### config.mk
export PLATFORM = asap7
export DESIGN_NAME = mem_port_arbiter
export DESIGN_NICKNAME = d
export VERILOG_FILES = /design/src/rtl/mem_port_arbiter.sv
export SDC_FILE = /design/constraint.sdc
export NUM_CORES = 1
export LEC_CHECK = 0
export ABC_CLOCK_PERIOD_IN_PS = 189
export BUFFER_PORTS_ARGS = -buffer_cell BUFx3_ASAP7_75t_R
export CAP_MARGIN = 25
export CELL_PAD_IN_SITES_DETAIL_PLACEMENT = 0
export CELL_PAD_IN_SITES_GLOBAL_PLACEMENT = 1
export CORE_UTILIZATION = 39
export CORNER = BC
export CTS_CLUSTER_SIZE = 25
export DETAILED_ROUTE_END_ITERATION = 10
export GPL_ROUTABILITY_DRIVEN = 1
export PLACE_DENSITY = 0.81
export REMOVE_ABC_BUFFERS = 1
export SLEW_MARGIN = 20
export SYNTH_ARGS = -nofsm -noshare
export SYNTH_HDL_FRONTEND = slang
export SYNTH_SLANG_ARGS = --single-unit
### constraint.sdc
# times in ps, capacitances in fF
create_clock -name clk -period 189 [get_ports clk]
set_input_delay 9.45 -clock clk [delete_from_list [all_inputs] [get_ports clk]]
set_output_delay 9.45 -clock clk [all_outputs]
set_load 1 [all_outputs]
### src/rtl/mem_port_arbiter.sv
// Round-robin arbiter sharing one memory port between instruction fetch and load/store.
// Optional bus-timeout abort is enabled by defining MEM_PORT_ARBITER_TIMEOUT_EN.
module mem_port_arbiter #(
  parameter int ADDR_W         = 32,
  parameter int DATA_W         = 32,
  parameter int TIMEOUT_CYCLES = 15
) (
  input  logic              clk,
  input  logic              reset,
  input  logic              if_req,
  input  logic [ADDR_W-1:0] if_addr,
  output logic [DATA_W-1:0] if_rdata,
  output logic              if_done,
  input  logic              d_req,
  input  logic              d_we,
  input  logic [ADDR_W-1:0] d_addr,
  input  logic [DATA_W-1:0] d_wdata,
  output logic [DATA_W-1:0] d_rdata,
  output logic              d_done,
  output logic              mem_req,
  output logic              mem_we,
  output logic [ADDR_W-1:0] mem_addr,
  output logic [DATA_W-1:0] mem_wdata,
  input  logic [DATA_W-1:0] mem_rdata,
  input  logic              mem_ack,
  output logic              arb_busy,
  output logic              arb_err
);

  typedef enum logic [1:0] {
    ST_IDLE = 2'd0,
    ST_BUSY = 2'd1,
    ST_DONE = 2'd2
  } state_e;

  // Owner encoding: 0 = fetch port, 1 = data port.
  localparam logic OWN_I = 1'b0;
  localparam logic OWN_D = 1'b1;

  state_e              state_q, state_d;
  logic                owner_q, owner_d;
  logic                last_owner_q, last_owner_d;
  logic                mem_req_q, mem_req_d;
  logic                mem_we_q, mem_we_d;
  logic [ADDR_W-1:0]   mem_addr_q, mem_addr_d;
  logic [DATA_W-1:0]   mem_wdata_q, mem_wdata_d;
  logic [DATA_W-1:0]   if_rdata_q, if_rdata_d;
  logic [DATA_W-1:0]   d_rdata_q, d_rdata_d;
  logic                grant;
  logic                timeout_hit;

`ifdef MEM_PORT_ARBITER_TIMEOUT_EN
  localparam int CNT_W = ($clog2(TIMEOUT_CYCLES + 1) > 4) ? $clog2(TIMEOUT_CYCLES + 1) : 4;

  logic [CNT_W-1:0] cnt_q, cnt_d;
  logic             timed_out_q;

  always_comb begin
    cnt_d = cnt_q;
    if (state_q != ST_BUSY) begin
      cnt_d = '0;
    end else if (!mem_ack) begin
      cnt_d = cnt_q + CNT_W'(1);
    end
  end

  // Abort on the BUSY cycle whose increment would reach the limit; an ack in that cycle wins.
  assign timeout_hit = (state_q == ST_BUSY) && !mem_ack &&
                       (cnt_q == CNT_W'(TIMEOUT_CYCLES - 1));

  always_ff @(posedge clk or negedge reset) begin
    if (!reset) begin
      cnt_q       <= '0;
      timed_out_q <= 1'b0;
    end else begin
      cnt_q <= cnt_d;
      if (state_q == ST_BUSY) begin
        timed_out_q <= timeout_hit;
      end
    end
  end

  assign arb_err = (state_q == ST_DONE) && timed_out_q;
`else
  logic unused_cfg;
  assign unused_cfg  = TIMEOUT_CYCLES[0];
  assign timeout_hit = 1'b0;
  assign arb_err     = 1'b0;
`endif

  always_comb begin
    state_d      = state_q;
    owner_d      = owner_q;
    last_owner_d = last_owner_q;
    mem_req_d    = mem_req_q;
    mem_we_d     = mem_we_q;
    mem_addr_d   = mem_addr_q;
    mem_wdata_d  = mem_wdata_q;
    if_rdata_d   = if_rdata_q;
    d_rdata_d    = d_rdata_q;
    grant        = OWN_I;

    case (state_q)
      ST_IDLE: begin
        if (if_req || d_req) begin
          grant        = (if_req && d_req) ? ~last_owner_q : d_req;
          owner_d      = grant;
          last_owner_d = grant;
          mem_req_d    = 1'b1;
          mem_we_d     = (grant == OWN_D) && d_we;
          mem_addr_d   = (grant == OWN_D) ? d_addr : if_addr;
          mem_wdata_d  = (grant == OWN_D) ? d_wdata : '0;
          state_d      = ST_BUSY;
        end
      end

      ST_BUSY: begin
        if (mem_ack) begin
          mem_req_d = 1'b0;
          if (!mem_we_q) begin
            if (owner_q == OWN_D) begin
              d_rdata_d = mem_rdata;
            end else begin
              if_rdata_d = mem_rdata;
            end
          end
          state_d = ST_DONE;
        end else if (timeout_hit) begin
          mem_req_d = 1'b0;
          if (owner_q == OWN_D) begin
            d_rdata_d = '0;
          end else begin
            if_rdata_d = '0;
          end
          state_d = ST_DONE;
        end
      end

      ST_DONE: begin
        state_d = ST_IDLE;
      end

      default: begin
        state_d = ST_IDLE;
      end
    endcase
  end

  always_ff @(posedge clk or negedge reset) begin
    if (!reset) begin
      state_q      <= ST_IDLE;
      owner_q      <= OWN_I;
      last_owner_q <= OWN_D;
      mem_req_q    <= 1'b0;
      mem_we_q     <= 1'b0;
      mem_addr_q   <= '0;
      mem_wdata_q  <= '0;
      if_rdata_q   <= '0;
      d_rdata_q    <= '0;
    end else begin
      state_q      <= state_d;
      owner_q      <= owner_d;
      last_owner_q <= last_owner_d;
      mem_req_q    <= mem_req_d;
      mem_we_q     <= mem_we_d;
      mem_addr_q   <= mem_addr_d;
      mem_wdata_q  <= mem_wdata_d;
      if_rdata_q   <= if_rdata_d;
      d_rdata_q    <= d_rdata_d;
    end
  end

  assign mem_req   = mem_req_q;
  assign mem_we    = mem_we_q;
  assign mem_addr  = mem_addr_q;
  assign mem_wdata = mem_wdata_q;
  assign if_rdata  = if_rdata_q;
  assign d_rdata   = d_rdata_q;
  assign if_done   = (state_q == ST_DONE) && (owner_q == OWN_I);
  assign d_done    = (state_q == ST_DONE) && (owner_q == OWN_D);
  assign arb_busy  = (state_q != ST_IDLE);

endmodule

## Word-level counts from Yosys, hierarchy flattened

Index checks and enable logic that the tools add are counted.

| operators by class | value |
|---|---|
| equal/unequal tests | 4 |
| multiplexer cells | 15 |
| bitwise gates (word level) | 3 |
| reductions and logical operators | 13 |

Operators by type and width:

| operator | count |
|---|---|
| 32-bit 2-to-1 mux | 8 |
| 4-bit AND reduction | 2 |
| 1-bit logical AND | 4 |
| 2-bit 2-to-1 mux | 2 |
| 2-bit inequality test, second input constant | 2 |
| 2-bit one-hot mux with 2 select lines | 1 |
| 2-bit AND reduction | 2 |
| 2-bit nonzero test | 2 |
| 1-bit 2-to-1 mux | 3 |
| 1-bit inverter | 3 |
| 3-bit AND reduction | 1 |
| 2-bit by 1-bit equality test with 1-bit output, second input constant | 1 |
| 2-bit equality test, second input constant | 1 |
| 2-bit logical NOT | 1 |
| 1-bit one-hot mux with 2 select lines | 1 |
| 1-bit logical OR | 1 |

| word-level totals | value |
|---|---|
| flip-flop bits (word level) | 134 |
| word-level logic and storage cells | 44 |

## Depth between registers and ports, before layout

Gate-level depths: netlist of run 1.

| logic depth | value |
|---|---|
| depth after elaboration | 3 |
| mapped depth | 6 |
| depth with buffers taken out | 4 |

## Worst setup path after synthesis of run 1

No wires, ideal clock.

| path | value |
|---|---|
| kind | register to register |
| from | register state_q[1] |
| to | register d_rdata_q[10] (netlist: d_rdata[10]) |
| arrival | 151.8 ps |
| required time | 174.4 ps |
| path slack | 22.5 ps |
| cell stages (with the launch flop) | 7 |
| buffers on the path | 2 |
| cell sequence | DFFASRHQNx1 INVx3 OR5x1 BUFx6f BUFx12f NAND2x1 OA21x2 |

| between the ends | value |
|---|---|
| cells in the longest elaborated chain, start to end | 2 |

Ends and longest elaborated chain:

| what | RTL line | RTL |
|---|---|---|
| start: declaration | 40 | `state_e state_q, state_d;` |
| start signal: assignment | 161 | `state_q <= state_d;` |
| 2-bit by 1-bit equality test with 1-bit output | 103 | `case (state_q)` |
| 4-bit AND reduction (no line) | -- |  |
| end signal: assignment | 169 | `d_rdata_q <= d_rdata_d;` |
| end: declaration | 48 | `logic [DATA_W-1:0] d_rdata_q, d_rdata_d;` |

No other way between the ends.
A chain may end at the register's enable or synchronous reset.

## Worst setup path after layout of run 1

| path | value |
|---|---|
| from | register state_q[1] |
| to | register mem_addr_q[0] (netlist: mem_addr[0]) |

| between the ends | value |
|---|---|
| cells in the longest elaborated chain, start to end | 2 |

Ends and longest elaborated chain:

| what | RTL line | RTL |
|---|---|---|
| 2-bit logical NOT | 103 |  |
| 2-bit AND reduction (no line) | -- |  |
| end signal: assignment | 166 | `mem_addr_q <= mem_addr_d;` |
| end: declaration | 45 | `logic [ADDR_W-1:0] mem_addr_q, mem_addr_d;` |

No other way between the ends.

==> impl_metrics.toml, run 1 <==
[routing]
via_count = 9379
wl_per_cell_microns = 1.877
final_antenna_net_count = 0
first_iter_violations = 228
drtPass1Iterations = 4
wl_mm = 3.024
drc = 0
vias_per_cell = 5.822

[logic_synthesis]
ys_ff_latch = 134
synthesis.instances = 584
yosys-top-cells-area = "DFFASRHQNx1 (56%), NAND2x1 (9.4%), OA21x2 (7.4%)"
synth_seq_area_share = 0.5638
synth_top_area_frac = 0.5638
avgSynthCellArea_sq_um = 0.1543
synth.distinct_cells = 23
ys_warn_count = 1
syn_area_sq_um = 90.10
synth_flop_cell = "DFFASRHQNx1"
synthArstFlopShare = 1.000
synth_area_leader_cell = "DFFASRHQNx1"

[clock_tree]
clockRootBuffer = "BUFx4"
htreeDepth = 4
clk_pin_slew_ps = 12
clk_latency_ps = 61
numCtsBuffers = 17
cts_tree = "done"
cts_buffer_depth = 2
cts_sinks = 134

[worst_setup_path]
reg2reg_from = "state_q[1]$_DFFE_PN0P_"
crit_type = "register to register"
required_ps = 237
cpMostUsedCell = "BUFx6f"
cp_data_arrival_time_ps = 234
endpoint_kind = "register"
path_max_fanout = 17
ff2ff_path_depth = 8
rrSetupSlack_ps = 3
crit_family = "buffers and inverters"
critical_path.cell_chain = "BUFx3 -> AND2x4 -> OAI21x1 -> BUFx6f -> BUFx6f -> AOI21x1 -> AOI22x1 -> BUFx2"
cp_slowest_cell = "DFFASRHQNx1"
crit_buf_inv = 4
critical_path.startpoint = "state_q[1]$_DFFE_PN0P_"
crit_path_max_incr_delay_ps = 43
start_kind = "register"
cp_num_cells = 8
r2r_end = "mem_addr[0]$_DFFE_PN0P_"
crit_end = "mem_addr[0]$_DFFE_PN0P_"

[sta]
tightest_slew_ps = 117.6
finalHoldWorstSlack_ps = -1.526
hold_violations = 7
worst_slack_ps = 3.180
drv_slew = 0
max-slew-margin-rel = 0.6324
period_share = 0.9832
setup_viol_count_final = 0
period_needed_ps = 185.8
skew_ps = 3.861
rsz0062_at_grt = "true"
fmax_ghz = 5.382

[grt]
grt_pass1_vias = 7529
grt_max_degree = 52
grtUsageTotal = 0.1017
grt_pass1_wl_mm = 3.886
gr-total-overflow = 0

[finish]
syn_to_final_growth_pct = 80.87
final_common_cell = "BUFx2"
final_nets = 1624
antenna-diode-count = 0
stdcell_area_sq_um = 163.0
finalNonFillerCells = 1611
final_layout_size_suffix_gt1_frac = 0.5956
layout_common_cells = "BUFx2 (493), BUFx3 (285), INVx1 (135)"
final_core_util = 0.7258

[floorplan]
io_pins = 268
design.core.area_sq_um = 224.5
die_h_microns = 17.20
start_util = 0.4013
rows = 55
dieArea_sq_um = 295.8
die_w_microns = 17.20

[run_status]
status = "finished with violations"
violations = "negative hold slack"

[placed_design]
post_dp_cell_area_sq_um = 121.1
placed_cells = 1082
dp_worst_setup_slack_ps = 14.12
port_buffers = 266
gp_congestion = 0.5549
dpl.hpwl_mm = 1.699

[pwr]
p_per_area_mw_per_mm2 = 41060
leakagePower_uw = 0.08701
ir_drop_v = 0.01346

[hold_path]
hold_class = "input port to register"

[flow_run]
drv_cap = 0
## layout make-up
class,instances,area [sq um]
Timing Repair Buffer,793,63.42
Fill cell,1042,61.56
Sequential cell,134,50.80
Multi-Input combinational cell,272,28.74
Inverter,137,6.036
Tie cell,135,5.905
Clock buffer,20,4.010
Tap cell,110,3.208
Clock inverter,10,0.8602
## how the worst min path moves through the flow
stage / startpoint / endpoint / slack, ps / cells after the start
after floorplan: reset / last_owner_q$_DFFE_PN1P_ / -16 / 0
after global placement: reset / if_rdata[20]$_DFFE_PN0P_ / 21 / 1
after detailed placement: reset / if_rdata[21]$_DFFE_PN0P_ / 22 / 1
after CTS: d_addr[25] / mem_addr[25]$_DFFE_PN0P_ / -39 / 3
after global routing: d_addr[20] / mem_addr[20]$_DFFE_PN0P_ / -3 / 6
final: d_addr[6] / mem_addr[6]$_DFFE_PN0P_ / -2 / 6
## where the power goes
part / leakage (uW) / switching (uW) / internal (uW) / total (uW)
Combinational: 0.0665 / 1440 / 1940 / 3380
Sequential: 0.0160 / 363 / 1870 / 2230
Clock: 0.00445 / 459 / 624 / 1080
## synth_stat cells, types with 3 or more instances
library cell,number
DFFASRHQNx1,134
BUFx12f,6
OAI21x1,3
OA21x2,65
NAND2x1,97
BUFx3,13
AOI21x1,32
INVx1,135
AO32x1,33
BUFx2,15
AOI22x1,32
BUFx6f,3
AND3x1,3
## through the flow
stage	power, uW	setup TNS [ps]
floorplan	3999	-19681
CTS	6364	0
detailed placement	4979	0
global placement	4965	0
finish	6692	0
global route	6897	-4.900
## what timing repair did
action	in CTS	in global routing
pin swaps	0	1
resized for setup	4	5
setup buffers	1	4
endpoints found under the hold margin	168	99
endpoints found under the setup margin	1	37
hold buffers	224	269
gates cloned	1	0
## cells by family after synthesis
| kind of cell | Yosys count | synth area share |
|---|---|---|
| other | 2 | 0.0009709 |
| flip-flops | 134 | 0.5638 |
| buffers and inverters | 176 | 0.1167 |
| AO/OA/AOI/OAI | 167 | 0.2154 |
| AND/OR/NAND/NOR | 105 | 0.1032 |
## registers in the layout, summed over array words and instances (netlist names)
signal	count
d_rdata	32
if_rdata	32
mem_addr	32
mem_wdata	32
state_q	2
last_owner_q	1
mem_req	1
mem_we	1
owner_q	1
## worst register-to-register path, delay by kind of cell, from the launching register on
family / cells / stage delay (ps)
AOI/OAI and AO/OA: 3 / 38
and+or+nand+nor: 1 / 17
buffers and inverters: 4 / 76
DFF: 1 / 43
## per-layer routing
metal | track usage | wire length (microns)
M7 | 0 | 0
M3 | 0.1832 | 1497
M4 | 0.06519 | 427
M6 | 0 | 0
M5 | 0.03025 | 110
M2 | 0.2274 | 989
(Power assumes the default switching activity.)
==> run 2: changes to the inputs <==
Settings changed: ABC_CLOCK_PERIOD_IN_PS 189 to 193.
Clock period 189 ps to 193 ps, I/O delays scaled along.
==> impl_metrics.toml, run 2 (synthesized netlist as in run 1, its figures left out) <==
[finish]
antenna-diode-count = 0
stdcell_area_sq_um = 162.9
final_common_cell = "BUFx2"
final_layout_size_suffix_gt1_frac = 0.5960
final_nets = 1621
layout_common_cells = "BUFx2 (495), BUFx3 (278), INVx1 (134), DFFASRHQNx1 (134), TIEHIx1 (134)"
final_core_util = 0.7254
syn_to_final_growth_pct = 80.76

[routing]
vias_per_cell = 5.790
wl_m4_microns = 420
wl_mm = 2.917
drc = 0
wl_per_cell_microns = 1.812
drtPass1Iterations = 4
final_antenna_net_count = 0
m2_length_microns = 964
via_count = 9322
first_iter_violations = 124
wl_m3_mm = 1.426

[grt]
gr-total-overflow = 0
grt_pass1_vias = 7696
grt_max_degree = 36
grt_pass1_wl_mm = 3.857
grtUsageTotal = 0.1006

[pwr]
ir_drop_v = 0.01384
leakagePower_uw = 0.08654
p_per_area_mw_per_mm2 = 40420

[placed_design]
dpl.hpwl_mm = 1.725
gp_congestion = 0.5627
post_dp_cell_area_sq_um = 121.0
port_buffers = 266

[sta]
setup_viol_count_final = 2
fmax_ghz = 5.101
tightest_slew_ps = 119.3
max-slew-margin-rel = 0.6270
drv_slew = 0
skew_ps = 3.228
worst_slack_ps = -3.035
period_needed_ps = 196.0
finalHoldWorstSlack_ps = -1.924
hold_violations = 12
period_share = 1.016

[worst_setup_path]
cp_data_arrival_time_ps = 243
endpoint_kind = "register"
crit_type = "register to register"
required_ps = 240
path_max_fanout = 19
start_kind = "register"

[hold_path]
hold_class = "input port to register"

[floorplan]
rows = 55
die_h_microns = 17.20
die_w_microns = 17.20
design.core.area_sq_um = 224.5
dieArea_sq_um = 295.8
start_util = 0.4013
io_pins = 268

[clock_tree]
clk_latency_ps = 61
cts_sinks = 134
htreeDepth = 4
cts_tree = "done"
numCtsBuffers = 17
clk_pin_slew_ps = 12
cts_buffer_depth = 2
clockRootBuffer = "BUFx4"

[run_status]
violations = "negative hold slack, negative setup slack"
status = "finished with violations"

[flow_run]
drv_cap = 0
run 2: metal layers:
metal  up-vias  share of wire  GRT usage
M5           2          0.035    0.02998
M3         755           0.49     0.1814
M2        4915           0.33     0.2211
M1        3531              -          -
M4         117           0.14    0.06821
M7           -        0.00034          0
M6           2        0.00034          0
run 2: cell type report:
type | count | area, sq um
inverters | 137 | 6.051
clock inverters | 12 | 1.312
repair buffers | 790 | 62.91
flip-flops and latches | 134 | 50.80
tie cells | 135 | 5.905
fillers | 1023 | 61.66
clock buffers | 20 | 3.951
multi-input cells | 272 | 28.74
well taps | 110 | 3.208
run 2: per-stage QoR:
step	setup slack (ps)	TNS, ps	cells	hold WS [ps]	total power (uW)
after floorplan	-191.0	-19149	678	-16.14	3916
after global placement	11.56	0	1080	21.97	4859
after detailed placement	9.600	0	1080	22.89	4875
after CTS	1.653	0	1340	-39.96	6247
after global routing	-5.771	-12.19	1610	-3.062	6793
final	-3.035	-3.628	1610	-1.924	6583
run 2: worst paths after layout:
kind / startpoint / to / slack, ps / depth (start not counted)
hold reg to reg: mem_addr[12]$_DFFE_PN0P_ / mem_addr[12]$_DFFE_PN0P_ / 39 / 1
setup / recovery: state_q[0]$_DFFE_PN0P_ / mem_addr[22]$_DFFE_PN0P_ / -3 / 8
setup reg to reg: state_q[0]$_DFFE_PN0P_ / mem_addr[22]$_DFFE_PN0P_ / -3 / 8
hold / removal: d_addr[9] / mem_addr[9]$_DFFE_PN0P_ / -2 / 6
min in group asynchronous: reset / if_rdata[5]$_DFFE_PN0P_ / 12 / 6
max in group asynchronous: reset / last_owner_q$_DFFE_PN1P_ / 99 / 6
run 2: critical path: stages (launching register included):
cell	delay, ps
DFFASRHQNx1	46
AND2x4	20
OAI21x1	8
BUFx6f	20
BUFx6f	26
AOI21x1	9
BUFx2	16
AOI22x1	10
BUFx2	15
run 2: timing repair:
item / 4_1_cts / 5_1_grt
gates resized for setup: 3 / 4
setup buffers: 2 / 1
setup endpoints to repair: 1 / 42
pin swaps: 0 / 2
hold endpoints to repair: 173 / 108
hold buffers: 226 / 269
run 2: power by group:
group	internal, uW	switching, uW	total [uW]
registers	1830	353	2180
logic	1910	1400	3310
clock network	609	479	1090
total	4350	2240	6580
==> run 3: changes to the inputs <==
Settings changed: ABC_AREA from default to 1, CORE_UTILIZATION 39 to 41, PLACE_DENSITY 0.81 to 0.82, SLEW_MARGIN 20 to default.
==> impl_metrics.toml, run 3 <==
[routing]
via_count = 10523
vias_per_cell = 5.795
drc = 0
first_iter_violations = 143
wl_per_cell_microns = 1.760
drtPass1Iterations = 4
wl_mm = 3.197
final_antenna_net_count = 0

[floorplan]
io_pins = 268
die_h_microns = 18.44
rows = 60
design.core.area_sq_um = 265.9
dieArea_sq_um = 340.1
die_w_microns = 18.44
start_util = 0.4168

[logic_synthesis]
synth-simple-area-share = 0.1799
synthXorXnorAreaFrac = 0
ys_ff_latch = 134
synth_flop_cell = "DFFASRHQNx1"
avgSynthCellArea_sq_um = 0.1387
synth_common_cells = "OAI21x1 (228), INVx1 (203), DFFASRHQNx1 (134)"
synth_area_leader_cell = "DFFASRHQNx1"
synth_comb_area_leader = "compound AO/OA/AOI/OAI gates"
synth.most_common_cell = "OAI21x1"
synthesis.instances = 799
yosys-top-cells-area = "DFFASRHQNx1 (46%), OAI21x1 (24%), NAND3x1 (9.3%)"
syn_area_sq_um = 110.9
synth_compound_area_frac = 0.2425
synth.distinct_cells = 16
ys_warn_count = 1
synthArstFlopShare = 1.000
synth_top_area_frac = 0.4582
synth_fa_ha_area_frac = 0
synth_seq_area_share = 0.4582

[run_status]
status = "completed"

[worst_setup_path]
cp_data_arrival_time_ps = 234
cp_slowest_cell = "DFFASRHQNx1"
path_max_fanout = 30
crit_type = "register to register"
critical_path.cell_chain = "BUFx3 -> INVx1 -> NAND2x1 -> NOR2x2 -> BUFx12f -> NAND3x1 -> BUFx2 -> NAND2x1"
endpoint_kind = "register"
cpMostUsedCell = "NAND2x1"
start_kind = "register"
crit_path_max_incr_delay_ps = 50
required_ps = 240
critical_path.startpoint = "state_q[0]$_DFFE_PN0P_"
reg2reg_from = "state_q[0]$_DFFE_PN0P_"

[sta]
period_share = 0.9710
max-slew-margin-rel = 0.4485
rsz0062_at_grt = "true"
setup_viol_count_final = 0
tns_ps = 0
worst_slack_ps = 5.605
tightest_slew_ps = 176.5
drv_slew = 0
hold_violations = 0
skew_ps = 2.854
period_needed_ps = 187.4
fmax_ghz = 5.336
finalHoldWorstSlack_ps = 1.002

[placed_design]
dpl.hpwl_mm = 1.892
dp_worst_setup_slack_ps = 9.489
port_buffers = 266
gp_congestion = 0.5445

[finish]
final_nets = 1817
syn_to_final_growth_pct = 68.03
final_common_cell = "BUFx2"
final_layout_size_suffix_gt1_frac = 0.5077
antenna-diode-count = 0
final_core_util = 0.7004
layout_common_cells = "BUFx2 (482), BUFx3 (288), OAI21x1 (228)"

[grt]
grt_max_degree = 66
grtUsageTotal = 0.1019
grt_pass1_vias = 9125
gr-total-overflow = 0
grt_pass1_wl_mm = 4.528

[clock_tree]
htreeDepth = 4
clk_pin_slew_ps = 14
clockRootBuffer = "BUFx4"
cts_sinks = 134
numCtsBuffers = 17
clk_latency_ps = 61
cts_buffer_depth = 2
cts_tree = "done"

[pwr]
leakagePower_uw = 0.09734
p_per_area_mw_per_mm2 = 38130
ir_drop_v = 0.01938

[flow_run]
drv_cap = 0

[hold_path]
hold_class = "input port to register"
holdCritStartpoint = "mem_rdata[7]"
run 3: cell count changes after synthesis, sizes merged, moves of 32 or more:
cell,before,now
INV,137,203
AO32,33,0
OAI21,3,228
AOI22,32,0
OA21,65,0
NAND3,0,64
run 3: power by group:
part	leakage (uW)	switching, uW	internal [uW]
logic	0.0777	2250	1860
registers	0.0151	158	1730
clock network	0.00461	486	616
total	0.0973	2890	4210
run 3: area by class of cell:
class,count,area (sq um)
Tie cell,135,5.905
Clock buffer,21,4.024
Clock inverter,11,1.473
Fill cell,1244,79.68
Inverter,203,8.908
Sequential cell,134,50.80
Tap cell,120,3.499
Multi-Input combinational cell,403,47.08
Timing Repair Buffer,789,64.57
run 3: per-layer routing:
metal / global-route usage / wire length (microns)
M7: 0 / 0
M2: 0.2242 / 1085
M6: 0 / 0
M5: 0.02662 / 111
M4: 0.05817 / 416
M3: 0.1954 / 1583
run 3: metrics by stage:
stage          power, uW  instances  area, sq um
2_1_floorplan       4175        875        112.4
3_3_place_gp        5401       1286        142.8
3_5_place_dp        5426       1286        142.8
4_1_cts             6883       1594        169.3
5_1_grt             7355       1816        186.3
6_report            7103       1816        186.3
run 3: path summary, 6_finish.rpt:
| path | to | slack [ps] | depth (start not counted) |
|---|---|---|---|
| setup / recovery | d_rdata[26]$_DFFE_PN0P_ | 6 | 8 |
| hold / removal | d_rdata[7]$_DFFE_PN0P_ | 1 | 6 |
| setup reg to reg | d_rdata[26]$_DFFE_PN0P_ | 6 | 8 |
| hold reg to reg | last_owner_q$_DFFE_PN1P_ | 39 | 1 |
| max in group asynchronous | if_rdata[21]$_DFFE_PN0P_ | 121 | 6 |
| min in group asynchronous | mem_addr[7]$_DFFE_PN0P_ | 2 | 5 |
run 3: critical path, delay by kind of cell (launching register included):
family	cells	cell delay (ps)
buf+inv	4	68
flops	1	50
simple gates	4	41
run 3: logic make-up after synthesis:
group,count (synthesis)
buf+inv,260
compound gates,231
simple gates,172
flops,134
other cells,2
run 3: repair_timing:
action	in CTS	in global routing
pin swaps	1	1
gates cloned	3	1
setup endpoints to repair	3	74
resized for setup	1	7
setup buffers	8	6
hold buffers	266	215
hold endpoints to repair	268	106
